### config.mk
export PLATFORM = asap7
export DESIGN_NAME = cksum_sched
export DESIGN_NICKNAME = d
export VERILOG_FILES = /design/src/rtl/cksum_sched_pkg.sv /design/src/rtl/cksum_sched_job_pick.sv /design/src/rtl/cksum_sched.sv
export SDC_FILE = /design/constraint.sdc
export NUM_CORES = 1
export LEC_CHECK = 0
export BUFFER_PORTS_ARGS = -buffer_cell BUFx3_ASAP7_75t_R
export CORE_AREA = 1 1 36.4 36.6
export CORNER = WC
export CTS_CLUSTER_SIZE = 12
export DETAILED_ROUTE_END_ITERATION = 10
export DIE_AREA = 0 0 37.4 37.6
export PLACE_DENSITY = 0.67
export SYNTH_ARGS = -nofsm -noshare
export SYNTH_HDL_FRONTEND = slang
export SYNTH_SLANG_ARGS = --single-unit
### constraint.sdc
# times in ps, capacitances in fF
create_clock -name clk -period 765 [get_ports clk]
set_input_delay 38.25 -clock clk [delete_from_list [all_inputs] [get_ports clk]]
set_output_delay 38.25 -clock clk [all_outputs]
set_load 1 [all_outputs]
### src/rtl/cksum_sched_pkg.sv
// Shared bus widths, scheduler state codes and the job-table entry type.
// Widths are fixed at 32 bits for both address and length buses.
`ifndef CKSUM_SCHED_DEF_V
`define CKSUM_SCHED_DEF_V
`define TRUE        1'b1
`define FALSE       1'b0
`define ADDR_BUS    31:0
`define DATA_BUS    31:0
`define ZERO_WORD   32'h0000_0000
`define JOB_IDX_BUS 2:0
`define SCHED_IDLE  3'd0
`define SCHED_SCAN  3'd1
`define SCHED_ISSUE 3'd2
`define SCHED_WAIT  3'd3
`define SCHED_REL   3'd4
`define SCHED_FIN   3'd5
`endif

package cksum_sched_pkg;

  typedef enum logic [2:0] {
    ST_IDLE  = `SCHED_IDLE,
    ST_SCAN  = `SCHED_SCAN,
    ST_ISSUE = `SCHED_ISSUE,
    ST_WAIT  = `SCHED_WAIT,
    ST_REL   = `SCHED_REL,
    ST_FIN   = `SCHED_FIN
  } sched_st_t;

  typedef struct packed {
    logic             en;
    logic [`ADDR_BUS] field_off;
    logic [`DATA_BUS] field_len;
    logic [`ADDR_BUS] dst_off;
  } job_t;

  // An entry is issued only when enabled and it covers at least one byte.
  function automatic logic job_live(input job_t j);
    return j.en && (j.field_len != `ZERO_WORD);
  endfunction

  // The engine works on 16-bit words, so every offset and length must be even.
  function automatic logic cfg_even(input logic [`ADDR_BUS] off,
                                    input logic [`DATA_BUS] len,
                                    input logic [`ADDR_BUS] dst);
    return !(off[0] | len[0] | dst[0]);
  endfunction

endpackage

### src/rtl/cksum_sched_job_pick.sv
// Combinational priority pick: lowest live entry at or above the cursor.
// Zero latency; no flow control.
module cksum_job_pick #(
  parameter int NUM_JOBS = 4
) (
  input  logic [NUM_JOBS-1:0]         i_live,
  input  logic [$clog2(NUM_JOBS)-1:0] i_cursor,
  output logic                        o_found,
  output logic [$clog2(NUM_JOBS)-1:0] o_idx
);
  localparam int IDX_W = $clog2(NUM_JOBS);

  // Walking downward lets the lowest qualifying index win the last assignment.
  always_comb begin
    o_found = 1'b0;
    o_idx   = '0;
    for (int k = NUM_JOBS - 1; k >= 0; k--) begin
      if (i_live[k] && (IDX_W'(k) >= i_cursor)) begin
        o_found = 1'b1;
        o_idx   = IDX_W'(k);
      end
    end
  end

endmodule

### src/rtl/cksum_sched.sv
// Checksum job sequencer: walks the enabled table entries per packet, one engine handshake each.
// Start at accept+2, 3 cycles overhead per job; packets accepted only in IDLE (pkt_ready_o).
module cksum_sched
  import cksum_sched_pkg::*;
#(
  parameter int NUM_JOBS       = 4,
  parameter int TIMEOUT_CYCLES = 1023
) (
  input  logic                        clk,
  input  logic                        rst,
  input  logic                        cfg_we_i,
  input  logic [$clog2(NUM_JOBS)-1:0] cfg_idx_i,
  input  logic                        cfg_en_i,
  input  logic [`ADDR_BUS]            cfg_field_off_i,
  input  logic [`DATA_BUS]            cfg_field_len_i,
  input  logic [`ADDR_BUS]            cfg_dst_off_i,
  output logic                        cfg_err_o,
  input  logic                        pkt_valid_i,
  input  logic [`ADDR_BUS]            pkt_base_i,
  output logic                        pkt_ready_o,
  output logic                        cksum_start_o,
  output logic [`ADDR_BUS]            cksum_field_start_o,
  output logic [`DATA_BUS]            cksum_field_len_o,
  output logic [`ADDR_BUS]            cksum_dst_field_start_o,
  input  logic                        cksum_ready_i,
  output logic                        done_o,
  output logic                        timeout_o
);
  localparam int                IDX_W    = $clog2(NUM_JOBS);
  localparam int                WD_W     = $clog2(TIMEOUT_CYCLES + 1);
  localparam logic [IDX_W-1:0]  LAST_IDX = IDX_W'(NUM_JOBS - 1);
  localparam logic [WD_W-1:0]   WD_LAST  = WD_W'(TIMEOUT_CYCLES - 1);

  job_t             r_cfg [NUM_JOBS];
  job_t             r_act [NUM_JOBS];
  sched_st_t        r_state;
  logic [IDX_W-1:0] r_cursor;
  logic [`ADDR_BUS] r_base;
  logic [WD_W-1:0]  r_wd;
  logic             r_abort;
  logic             r_cfg_err;
  logic             r_pkt_ready;
  logic             r_start;
  logic [`ADDR_BUS] r_field_start;
  logic [`DATA_BUS] r_field_len;
  logic [`ADDR_BUS] r_dst_start;
  logic             r_done;
  logic             r_timeout;

  logic [NUM_JOBS-1:0] w_live;
  logic                w_found;
  logic [IDX_W-1:0]    w_pick;
  logic                w_cfg_ok;

  always_comb begin
    w_live = '0;
    for (int k = 0; k < NUM_JOBS; k++) begin
      w_live[k] = job_live(r_act[k]);
    end
  end

  cksum_job_pick #(
    .NUM_JOBS (NUM_JOBS)
  ) u_pick (
    .i_live   (w_live),
    .i_cursor (r_cursor),
    .o_found  (w_found),
    .o_idx    (w_pick)
  );

  assign w_cfg_ok = (r_state == ST_IDLE) &&
                    cfg_even(cfg_field_off_i, cfg_field_len_i, cfg_dst_off_i);

  // Live configuration table; the running packet works from its own snapshot in r_act.
  always_ff @(posedge clk) begin
    if (rst) begin
      r_cfg_err <= `FALSE;
      for (int k = 0; k < NUM_JOBS; k++) begin
        r_cfg[k] <= '0;
      end
    end else begin
      r_cfg_err <= cfg_we_i && !w_cfg_ok;
      if (cfg_we_i && w_cfg_ok) begin
        r_cfg[cfg_idx_i] <= '{en:        cfg_en_i,
                              field_off: cfg_field_off_i,
                              field_len: cfg_field_len_i,
                              dst_off:   cfg_dst_off_i};
      end
    end
  end

  always_ff @(posedge clk) begin
    if (rst) begin
      r_state       <= ST_IDLE;
      r_cursor      <= '0;
      r_base        <= `ZERO_WORD;
      r_wd          <= '0;
      r_abort       <= `FALSE;
      r_pkt_ready   <= `TRUE;
      r_start       <= `FALSE;
      r_field_start <= `ZERO_WORD;
      r_field_len   <= `ZERO_WORD;
      r_dst_start   <= `ZERO_WORD;
      r_done        <= `FALSE;
      r_timeout     <= `FALSE;
      for (int k = 0; k < NUM_JOBS; k++) begin
        r_act[k] <= '0;
      end
    end else begin
      r_done    <= `FALSE;
      r_timeout <= `FALSE;
      case (r_state)
        ST_IDLE: begin
          if (pkt_valid_i) begin
            // Snapshot taken from the pre-write table, so a same-cycle cfg write waits for the next packet.
            for (int k = 0; k < NUM_JOBS; k++) begin
              r_act[k] <= r_cfg[k];
            end
            r_base      <= pkt_base_i;
            r_cursor    <= '0;
            r_pkt_ready <= `FALSE;
            r_state     <= ST_SCAN;
          end
        end
        ST_SCAN: begin
          if (w_found) begin
            r_field_start <= r_base + r_act[w_pick].field_off;
            r_field_len   <= r_act[w_pick].field_len;
            r_dst_start   <= r_base + r_act[w_pick].dst_off;
            r_start       <= `TRUE;
            r_wd          <= '0;
            r_cursor      <= w_pick;
            r_state       <= ST_ISSUE;
          end else begin
            r_done  <= `TRUE;
            r_state <= ST_FIN;
          end
        end
        ST_ISSUE: begin
          // A high ready here is left over from the previous job; only a low ready is an ack.
          if (r_wd == WD_LAST) begin
            r_start   <= `FALSE;
            r_done    <= `TRUE;
            r_timeout <= `TRUE;
            r_abort   <= `TRUE;
            r_state   <= ST_REL;
          end else begin
            r_wd <= r_wd + WD_W'(1);
            if (!cksum_ready_i) begin
              r_state <= ST_WAIT;
            end
          end
        end
        ST_WAIT: begin
          if (cksum_ready_i) begin
            r_start <= `FALSE;
            r_state <= ST_REL;
          end else if (r_wd == WD_LAST) begin
            r_start   <= `FALSE;
            r_done    <= `TRUE;
            r_timeout <= `TRUE;
            r_abort   <= `TRUE;
            r_state   <= ST_REL;
          end else begin
            r_wd <= r_wd + WD_W'(1);
          end
        end
        ST_REL: begin
          if (r_abort) begin
            r_abort     <= `FALSE;
            r_pkt_ready <= `TRUE;
            r_state     <= ST_IDLE;
          end else if (r_cursor == LAST_IDX) begin
            r_done  <= `TRUE;
            r_state <= ST_FIN;
          end else begin
            r_cursor <= r_cursor + IDX_W'(1);
            r_state  <= ST_SCAN;
          end
        end
        ST_FIN: begin
          r_pkt_ready <= `TRUE;
          r_state     <= ST_IDLE;
        end
        default: begin
          r_pkt_ready <= `TRUE;
          r_start     <= `FALSE;
          r_state     <= ST_IDLE;
        end
      endcase
    end
  end

  assign cfg_err_o               = r_cfg_err;
  assign pkt_ready_o             = r_pkt_ready;
  assign cksum_start_o           = r_start;
  assign cksum_field_start_o     = r_field_start;
  assign cksum_field_len_o       = r_field_len;
  assign cksum_dst_field_start_o = r_dst_start;
  assign done_o                  = r_done;
  assign timeout_o               = r_timeout;

endmodule
# Word-level counts from Yosys, hierarchy flattened
# Memory sizes are Yosys's and may differ from the RTL's.
# Index checks and enable logic that the tools add are counted.
# word_totals
mem_bits_ro	0
latchBits	0
elab_cells	135
ramBits	776
n_memories	2
ff_bits	149
inputBits	136
out_inout_bits	101
# memory_table
memory	words	word_bits	rd	rd_ports_with_merged_regs	write_ports	line_no	text
r_act	4	97	5	0	4	cksum_sched.sv:35	job_t r_act [NUM_JOBS];
r_cfg	4	97	4	0	4	cksum_sched.sv:34	job_t r_cfg [NUM_JOBS];
# op_classes
n_eq_ne	15
magnitude_cmp	3
mux	59
n_bitwise	8
mul	0
reduce_logical	31
n_shift	0
n_addsub	4
n_div	0
# ops
op	n
97-bit 2-to-1 mux	5
32-bit nonzero test	4
97-bit OR reduction	1
32-bit adder	2
10-bit 2-to-1 mux	3
10-bit one-hot mux with 3 select lines	1
1-bit 2-to-1 mux	26
3-bit 2-to-1 mux	8
2-bit 2-to-1 mux	9
3-bit one-hot mux with 5 select lines	1
10-bit by 1-bit adder with 10-bit output, second input constant	1
10-bit == test, second input constant	1
1-bit logical AND	10
2-bit != test, second input constant	5
3-bit AND reduction	3
3-bit nonzero test	3
1-bit one-hot mux with 4 select lines	2
2-bit AND reduction	4
3-bit by 2-bit == test with 1-bit output, second input constant	2
3-bit == test, second input constant	2
3-bit != test, second input constant	2
1-bit OR	6
1-bit one-hot mux with 3 select lines	2
2-bit one-hot mux with 3 select lines	1
other kinds (12)	16

# Logic depth before layout (Yosys ltp)
# Gate-level depths: netlist of run 1.
# logic_depth
depth_word	10
mapped_depth	18
depth_no_buf	14

# Modules after synthesis
# Synthesis of run 1 repeated with hierarchy kept, for this count alone.
# hier_totals
cells_unflattened	4237
area_unflattened_um2	606.645
# by_module_without_submodules
module	n_inst	area_each_um2	seq_area_each_um2	cells_each
cksum_sched	1	605.376	262.148	4222
cksum_job_pick	1	1.268	0.000	15

# Worst setup path before layout of run 1
# OpenSTA, ideal clock, no wires.
# synth_timing
kind	reg-to-reg
start	memory r_act[3][53] in the netlist's numbering
end	register r_dst_start[27], in the netlist cksum_dst_field_start_o[27]
period_less_slack_ps	862.3
required_ps	737.7
slack_ps	-97.3
path_stages_with_launch	17
arrival_time_ps	835.0
setup_ps	27.3
path_buffers	2
path_cell_list	DFFHQNx1 -> AND4x1 -> NAND2x1 -> OR4x1 -> OA211x2 -> BUFx6f -> AND2x2 -> OA21x2 -> OA21x2 -> OR5x1 -> OR4x1 -> OA211x2 -> OA31x2 -> OA21x2 -> XOR2x2 -> OA211x2 -> BUFx3
# synth_rtl
element	line_no	text
start, declared	cksum_sched.sv:35	
end signal, assigned	cksum_sched.sv:103	r_dst_start <= `ZERO_WORD;
end signal, assigned	cksum_sched.sv:129	r_dst_start <= r_base + r_act[w_pick].dst_off;
end, declared	cksum_sched.sv:46	logic [`ADDR_BUS] r_dst_start;

==> results of run 1 <==
## worst reg2reg max path: stages (launching register included)
cell and delay, ps:
DFFHQNx1 84, AND4x2 66, NAND2x1 19, OR4x1 71, OA211x2 96, BUFx6f 50
AND2x4 32, OA21x2 38, AO211x2 40, OR5x1 82, OR4x1 56, OA211x2 60
OR5x1 78, NAND2x1 23, XNOR2x2 56, AOI21x1 17
## cell families after synthesis
logic type                 count (synthesis)  synth area share (%)
xor gates and xnor gates                  70                  1.85
buffers and inverters                    712                  7.20
DFF                                      899                  43.0
and+or+nand+nor                          872                  13.2
adders and majority gates                 16                 0.345
other                                      1               0.00718
AOI/OAI and AO/OA                       1738                  34.4
## power groups by stage
stage | Clock (mW) | Sequential, mW | Combinational, mW
global route | 1.05 | 1.19 | 0.477
global placement | 0 | 1.22 | 0.402
CTS | 1.01 | 1.19 | 0.452
finish | 1.01 | 1.19 | 0.461
detailed placement | 0 | 1.22 | 0.403
floorplan | 0 | 1.20 | 0.312
## registers in the layout, indices dropped and copies added, names as in the netlist
| register | flops |
|---|---|
| r_base | 32 |
| r_wd | 10 |
| r_cursor | 2 |
| r_state | 3 |
| cksum_dst_field_start_o | 31 |
| cksum_field_len_o | 31 |
| timeout_o | 1 |
| pkt_ready_o | 1 |
| cksum_start_o | 1 |
| r_act | 376 |
| cfg_err_o | 1 |
| r_abort | 1 |
| r_cfg | 376 |
| done_o | 1 |
| cksum_field_start_o | 32 |
## routing by layer
metal  track usage [%]  vias up  part of all wire [%]
M1                   -    17800                     -
M6                   0        0                0.0060
M5                1.87        4                   1.6
M7                   0        -                     0
M4                4.58      278                    13
M2                35.4    26300                    40
M3                26.3     3148                    45
## cell usage after synthesis (all sizes together)
library cell / n
AO31: 7
OA222: 3
OR5: 6
AND5: 7
AO221: 30
NOR2: 49
XNOR2: 53
AOI221: 8
OR4: 22
AO222: 12
INV: 312
BUF: 400
OAI22: 382
OA21: 412
OA31: 4
NAND3: 6
TIELO: 1
AO32: 21
OA211: 157
AOI22: 8
OR3: 98
AO22: 40
AOI211: 21
NOR3: 25
AO21: 227
AOI21: 40
XOR2: 17
AO211: 20
AND4: 48
MAJ: 16
AND2: 185
OR2: 63
NAND2: 202
AND3: 161
OA221: 2
OAI21: 344
DFFHQN: 899
## final cells by class
cell class                 count  area [um2]  area share [%]
timing repair buffer        1571         130            17.3
multi-input combinational   2699         307            40.8
inverter                     312        13.7            1.82
clock buffer                  86        26.0            3.46
tap                          328        9.56            1.27
sequential                   899         262            34.9
tie                            1      0.0437         0.00582
clock inverter                 6        2.92           0.388
## stage by stage
step / setup TNS [ps] / utilization [%] / worst slack [ps] / instances / power, mW
floorplan: -1741 / - / -95.2 / 4308 / 1.52
global placement: -6123 / 52.9 / -122 / 5115 / 1.62
detailed placement: -6718 / 52.9 / -131 / 5115 / 1.62
CTS: -5334 / 59.6 / -125 / 5872 / 2.65
global route: -5811 / 60.1 / -152 / 5902 / 2.72
finish: -4873 / 60.1 / -135 / 5902 / 2.66
## final timing paths
path | end | slack (ps) | startpoint
worst max-delay path | cksum_dst_field_start_o[31] | -135 | r_act[3][39]
worst min-delay path | r_cfg[1][19] | 13 | cfg_dst_off_i[19]
worst min register to register | r_act[3][15] | 54 | r_cfg[3][15]
worst max register to register | cksum_dst_field_start_o[31] | -135 | r_act[3][39]
## repair_timing
action / CTS / global route
hold buffers: 617 / 6
resized for setup: 129 / 104
setup endpoints to repair: 86 / 88
hold endpoints to repair: 440 / 9
pin swaps: 100 / 98
gates cloned: 16 / 2
setup buffers: 33 / 31
==> results.md, run 1 <==
- Slew @ Worst Pin: 283 ps
- Syn_area_per_cell: 0.141 um2
- Sw Ratio: 27.8%
- Hold/Removal Path Class: primary input to flip-flop
- Max_cap viols: 0
- Logic gate share of total power: 17.4%
- Detailed-route DRC error count: 0
- Area contributors post-synth: DFFHQNx1 43%, OAI22x1 9.1%, OA21x2 6.9%
- Die ar.: 1410 um2
- Clock skew: 27.5 ps
- Final #Nets: 5704
- Die width: 37.4 um
- CP cell instances: AND4x2 > NAND2x1 > OR4x1 > OA211x2 > BUFx6f > AND2x4 > OA21x2 > AO211x2 > OR5x1 > OR4x1 > OA211x2 > OR5x1 > NAND2x1 > XNOR2x2 > AOI21x1
- # H-tree levels: 3
- Worst-Skew Late Latency: 165 ps
- RSZ-0062 raised after global routing: yes
- Largest net degree at the start of global routing: 73
- Minimum clock period: 900 ps
- Crit path setup slack, layout: -135 ps
- Slew Viols, Final: 0
- M2 Routed Length: 6630 um
- Reg power frac: 44.7%
- CTS tree: built
- Critical path arrival: 1032 ps
- CTS root buf: BUFx8
- Fillers: 6391
- Inserted Diodes: 0
- Hold path depth: 5
- Hpwl dp: 11600 um
- Slew headroom: 11.5%
- Total Routing Usage GR: 13.9%
- M4 Wirelength: 2200 um
- Failing checks: setup timing
- Post-route ant nets: 0
- Share of post-route cells with drive strength above 1: 47.9%
- Via count: 47500
- IO Count: 237
- GPL Wtd Cong: 0.611
- F_max: 1110 MHz
- Post-route cell area: 751 um2
- CP Buf/Inv Count: 1
- I/O Buffers: 235
- Worst Setup End Kind: flip-flop
- Final Hold Vio Count: 0
- First-pass GRT wire length: 24500 um
- Initial core utilization: 48.7%
- Yosys cell types: 46
- Core area: 1250 um2
- CP delay by family, top: simple AND/OR/NAND/NOR gates
- DR WL/cell: 2.83 um
- Cell depth of the worst setup path: 15
- CP startpoint kind: flip-flop
- CP max stage cell: OA211x2
- Most common cell after layout, fill and taps aside: BUFx2
- Vias per cell: 8.05
- Syn Nets: 4444
- R2R depth: 15
- Syn Inst Count: 4308
- Switch Pwr: 0.738 mW
- Cell Rows: 131
- Final setup viols: 60
- Drt initial violations: 1002
- Final WL: 16700 um
- Max incr delay on CP: 96 ps
- Area Growth Syn to Fin: 23.4%
- Clock power frac: 38.0%
- Final period util: 118%
- Fin Hold WS: 13.5 ps
- Grt total ovfl: 0
- Top-area cell type share of the netlist area: 43.0%
- FF+latch count, synth: 899
- TritonCTS Buffers: 84
- Maximum VDD drop: 0.00200 V
- Yosys Warn Count: 1
- Vias in the first global route: 42100
- CP Max Fanout: 6
- Sequential fraction of the synthesis area: 43.0%
- Clock transition at path regs: 18 ps
- Internal: 1.91 mW
- Pwr Density: 3540 nW/um2
- Run status: finished, violations left
- Area leader, netlist: DFFHQNx1
- Crit Path Category: flip-flop to flip-flop
- M3 WL post-DR: 7580 um
- Max Root-Sink Buffers: 3
- Synth Cell Area: 609 um2
- Die height: 37.6 um
- TritonRoute pass-1 iters: 6
- Required time of the critical path: 896 ps
- P_leak: 11800 nW
- Most frequent cells in the layout: 1106 x BUFx2, 899 x DFFHQNx1, 412 x OA21x2
- DP Area: 662 um2
- Clock sink total: 899
Note: power is estimated with default switching activity, not from simulation.
==> run 2: changes to the inputs <==
--- a/config.mk
+++ b/config.mk
@@ -5,13 +5,16 @@
 export SDC_FILE = /design/constraint.sdc
 export NUM_CORES = 1
 export LEC_CHECK = 0
+export ABC_AREA = 1
 export BUFFER_PORTS_ARGS = -buffer_cell BUFx3_ASAP7_75t_R
-export CORE_AREA = 1 1 36.4 36.6
+export CORE_AREA = 1 1 38.1 38.3
 export CORNER = WC
 export CTS_CLUSTER_SIZE = 12
 export DETAILED_ROUTE_END_ITERATION = 10
-export DIE_AREA = 0 0 37.4 37.6
+export DIE_AREA = 0 0 39.1 39.3
 export PLACE_DENSITY = 0.67
 export SYNTH_ARGS = -nofsm -noshare
 export SYNTH_HDL_FRONTEND = slang
+export SYNTH_HIERARCHICAL = 1
+export SYNTH_MINIMUM_KEEP_SIZE = 0
 export SYNTH_SLANG_ARGS = --single-unit
==> run 2 against run 1 <==
  * The run ends with slew limit, setup timing unresolved
  * Setup slack lost 8.4 ps
  * Clock power is essentially flat
  * Clock-buffer cell count shrank 1
==> results.md, run 2 <==
- Run status: finished, violations left
- Failing checks: slew limit, setup timing
- CTS tree: built
- Inserted Diodes: 0
- Hold_sp: pkt_base_i[3]
- M2 Routed Length: 6760 um
- Post-route cell area: 796 um2
- DR WL/cell: 2.55 um
- Final core utilization: 58.1%
- M2 Usage GRT: 33.7%
- Synth Cell Area: 670 um2
- Hpwl dp: 12000 um
- Maximum VDD drop: 0.00204 V
- Yosys cell types: 42
- Most common cell after layout, fill and taps aside: INVx1
- Initial core utilization: 48.9%
- Final #Nets: 6640
- Detailed-route DRC error count: 0
- Area leader, netlist: DFFHQNx1
- Vias per cell: 7.44
- Reg-to-reg slack, setup: -144 ps
- Via count: 51000
- M4 Wirelength: 2210 um
- GPL Wtd Cong: 0.605
- Worst reg2reg path startpoint: r_act[0][53]
- Largest registers: r_act: 376 flops, r_cfg: 376 flops
- Worst Setup End Kind: flip-flop
- Slew @ Worst Pin: 352 ps
- Die ar.: 1540 um2
- Worst-Skew Late Latency: 167 ps
- IO Count: 237
- Share of post-route cells with drive strength above 1: 31.0%
- I/O Buffers: 235
- Crit Path Category: flip-flop to flip-flop
- RR Endpoint: cksum_dst_field_start_o[30]
- Main combinational cell family by area after synthesis: compound AO/OA/AOI/OAI gates
- Core area: 1370 um2
- Clock transition at path regs: 19 ps
- Max_cap viols: 0
- Adder-Cell Fraction of Synth Area: 0.0610%
- Area contributors post-synth: DFFHQNx1 39%, AO22x1 8.0%, INVx1 7.7%
- Final WL: 17500 um
- Die width: 39.1 um
- Slew Viols, Final: 38
- Hold/Removal Path Class: primary input to flip-flop
- Minimum clock period: 909 ps
- Ys flop type: DFFHQNx1
- Pwr Density: 2940 nW/um2
- Most common cell in the netlist: INVx1
- Most frequent cells in the layout: 1143 x INVx1, 1067 x BUFx2, 899 x DFFHQNx1
- Clock sink total: 899
- M3 Track Usage GR: 26.1%
- Crit path setup slack, layout: -144 ps
- Worst Setup SP: r_act[0][53]
- P_leak: 11400 nW
- F_max: 1100 MHz
- Final setup viols: 60
- M3 WL post-DR: 8190 um
- Fin Hold WS: 15.4 ps
- Compound-Gate Fraction of Synth Area: 30.4%
- Cell Rows: 137
- Yosys Warn Count: 33
- First-pass GRT wire length: 25800 um
- Sequential fraction of the synthesis area: 39.2%
- Syn_area_per_cell: 0.122 um2
- XOR/XNOR share of the synthesized area: 0.897%
- Critical path arrival: 1030 ps
- Largest net degree at the start of global routing: 116
- Required time of the critical path: 886 ps
- Top-area cell type share of the netlist area: 39.2%
- RSZ-0062 raised after global routing: yes
- DP Area: 698 um2
- Total Routing Usage GR: 13.3%
- Vias in the first global route: 44900
- TritonRoute pass-1 iters: 5
- Grt total ovfl: 0
- Syn Inst Count: 5503
- FFs w/ async S/R, synth: 0%
- Top cells by count, synth: 1175 x INVx1, 899 x DFFHQNx1, 558 x BUFx2
- Clock skew: 27.1 ps
- Simple-gate share of the synthesized area: 13.9%
- Final Hold Vio Count: 0
- Hold path depth: 6
- Area Growth Syn to Fin: 18.8%
- TritonCTS Buffers: 84
- Hold path endpoint: r_base[3]
- Post-route ant nets: 0
- Max Root-Sink Buffers: 3
- Final period util: 119%
- # H-tree levels: 3
- R2R depth: 23
- CTS root buf: BUFx8
- Busiest grt layer: M2
- Drt initial violations: 868
- FF+latch count, synth: 899
- Slew headroom: -10.0%
- CP Max Fanout: 6
- M4 Track Usage GR: 3.31%
- CP startpoint kind: flip-flop
- Die height: 39.3 um
## run 2: through the flow
stage | power (mW) | instances | TNS (ps) | setup slack, ps
after global placement | 1.31 | 6025 | -6178 | -136
after CTS | 2.34 | 6770 | -7155 | -143
final | 2.34 | 6851 | -7051 | -144
after floorplan | 1.26 | 5504 | -1082 | -56.4
after global routing | 2.39 | 6851 | -8480 | -164
after detailed placement | 1.31 | 6025 | -6325 | -137
## run 2: cell type report
type,count,area (um2)
fill,7127,575
multi-input combinational,2786,310
sequential,899,262
timing repair buffer,1541,131
inverter,1183,52.8
clock buffer,85,25.7
tap,343,10.0
clock inverter,7,3.35
timing repair inverter,4,0.729
tie,3,0.131
## run 2: kinds of logic after synthesis
group | Yosys count
other cells | 2
compound gates | 1757
simple gates | 990
buf+inv | 1816
flops | 899
fa+ha+maj | 2
xor+xnor | 37
## run 2: routing by layer
layer	share of wire [%]	vias to the layer above
M2	39	27800
M6	0.040	0
M7	0	-
M5	1.7	6
M4	13	271
M3	47	3249
M1	-	19700
## run 2: timing repair
| item | 4_1_cts | 5_1_grt |
|---|---|---|
| hold buffers | 627 | 0 |
| cloned | 5 | 8 |
| hold endpoints to repair | 433 | 0 |
| setup endpoints to repair | 60 | 72 |
| pin swaps | 68 | 181 |
| setup buffers | 21 | 74 |
| resized for setup | 117 | 171 |
## run 2: worst max-delay path by stage
stage | cells past startpoint | slack, ps | endpoint
2_1_floorplan | 22 | -56 | cksum_dst_field_start_o[18]
3_3_place_gp | 20 | -136 | cksum_dst_field_start_o[9]
3_5_place_dp | 21 | -137 | cksum_dst_field_start_o[14]
4_1_cts | 24 | -143 | cksum_dst_field_start_o[27]
5_1_grt | 26 | -164 | cksum_field_start_o[27]
6_report | 23 | -144 | cksum_dst_field_start_o[30]
## run 2: report_power, final
part           switching, mW  internal (mW)  total, mW
sequential           0.00842           1.12       1.13
clock                  0.437          0.579       1.02
combinational          0.112         0.0781      0.198
total                  0.557           1.77       2.34
## run 2: worst max-delay path, stage by stage (launching register included)
cell and delay [ps]:
DFFHQNx1 79, AND4x1 55, AND5x1 64, AND3x1 43, AOI21x1 17, NAND2x1 25, NOR2x1 23, AOI21x1 41
BUFx6f 39, BUFx12f 32, INVx13 15, BUFx12f 35, AOI21x1 20, NAND2x1 17, AOI21x1 51, NOR2x2 50
NAND2x2 54, NOR3x2 40, OAI21x1 31, BUFx3 33, AOI21x1 17, NOR2x1 22, AOI21x1 18, AOI21x1 20
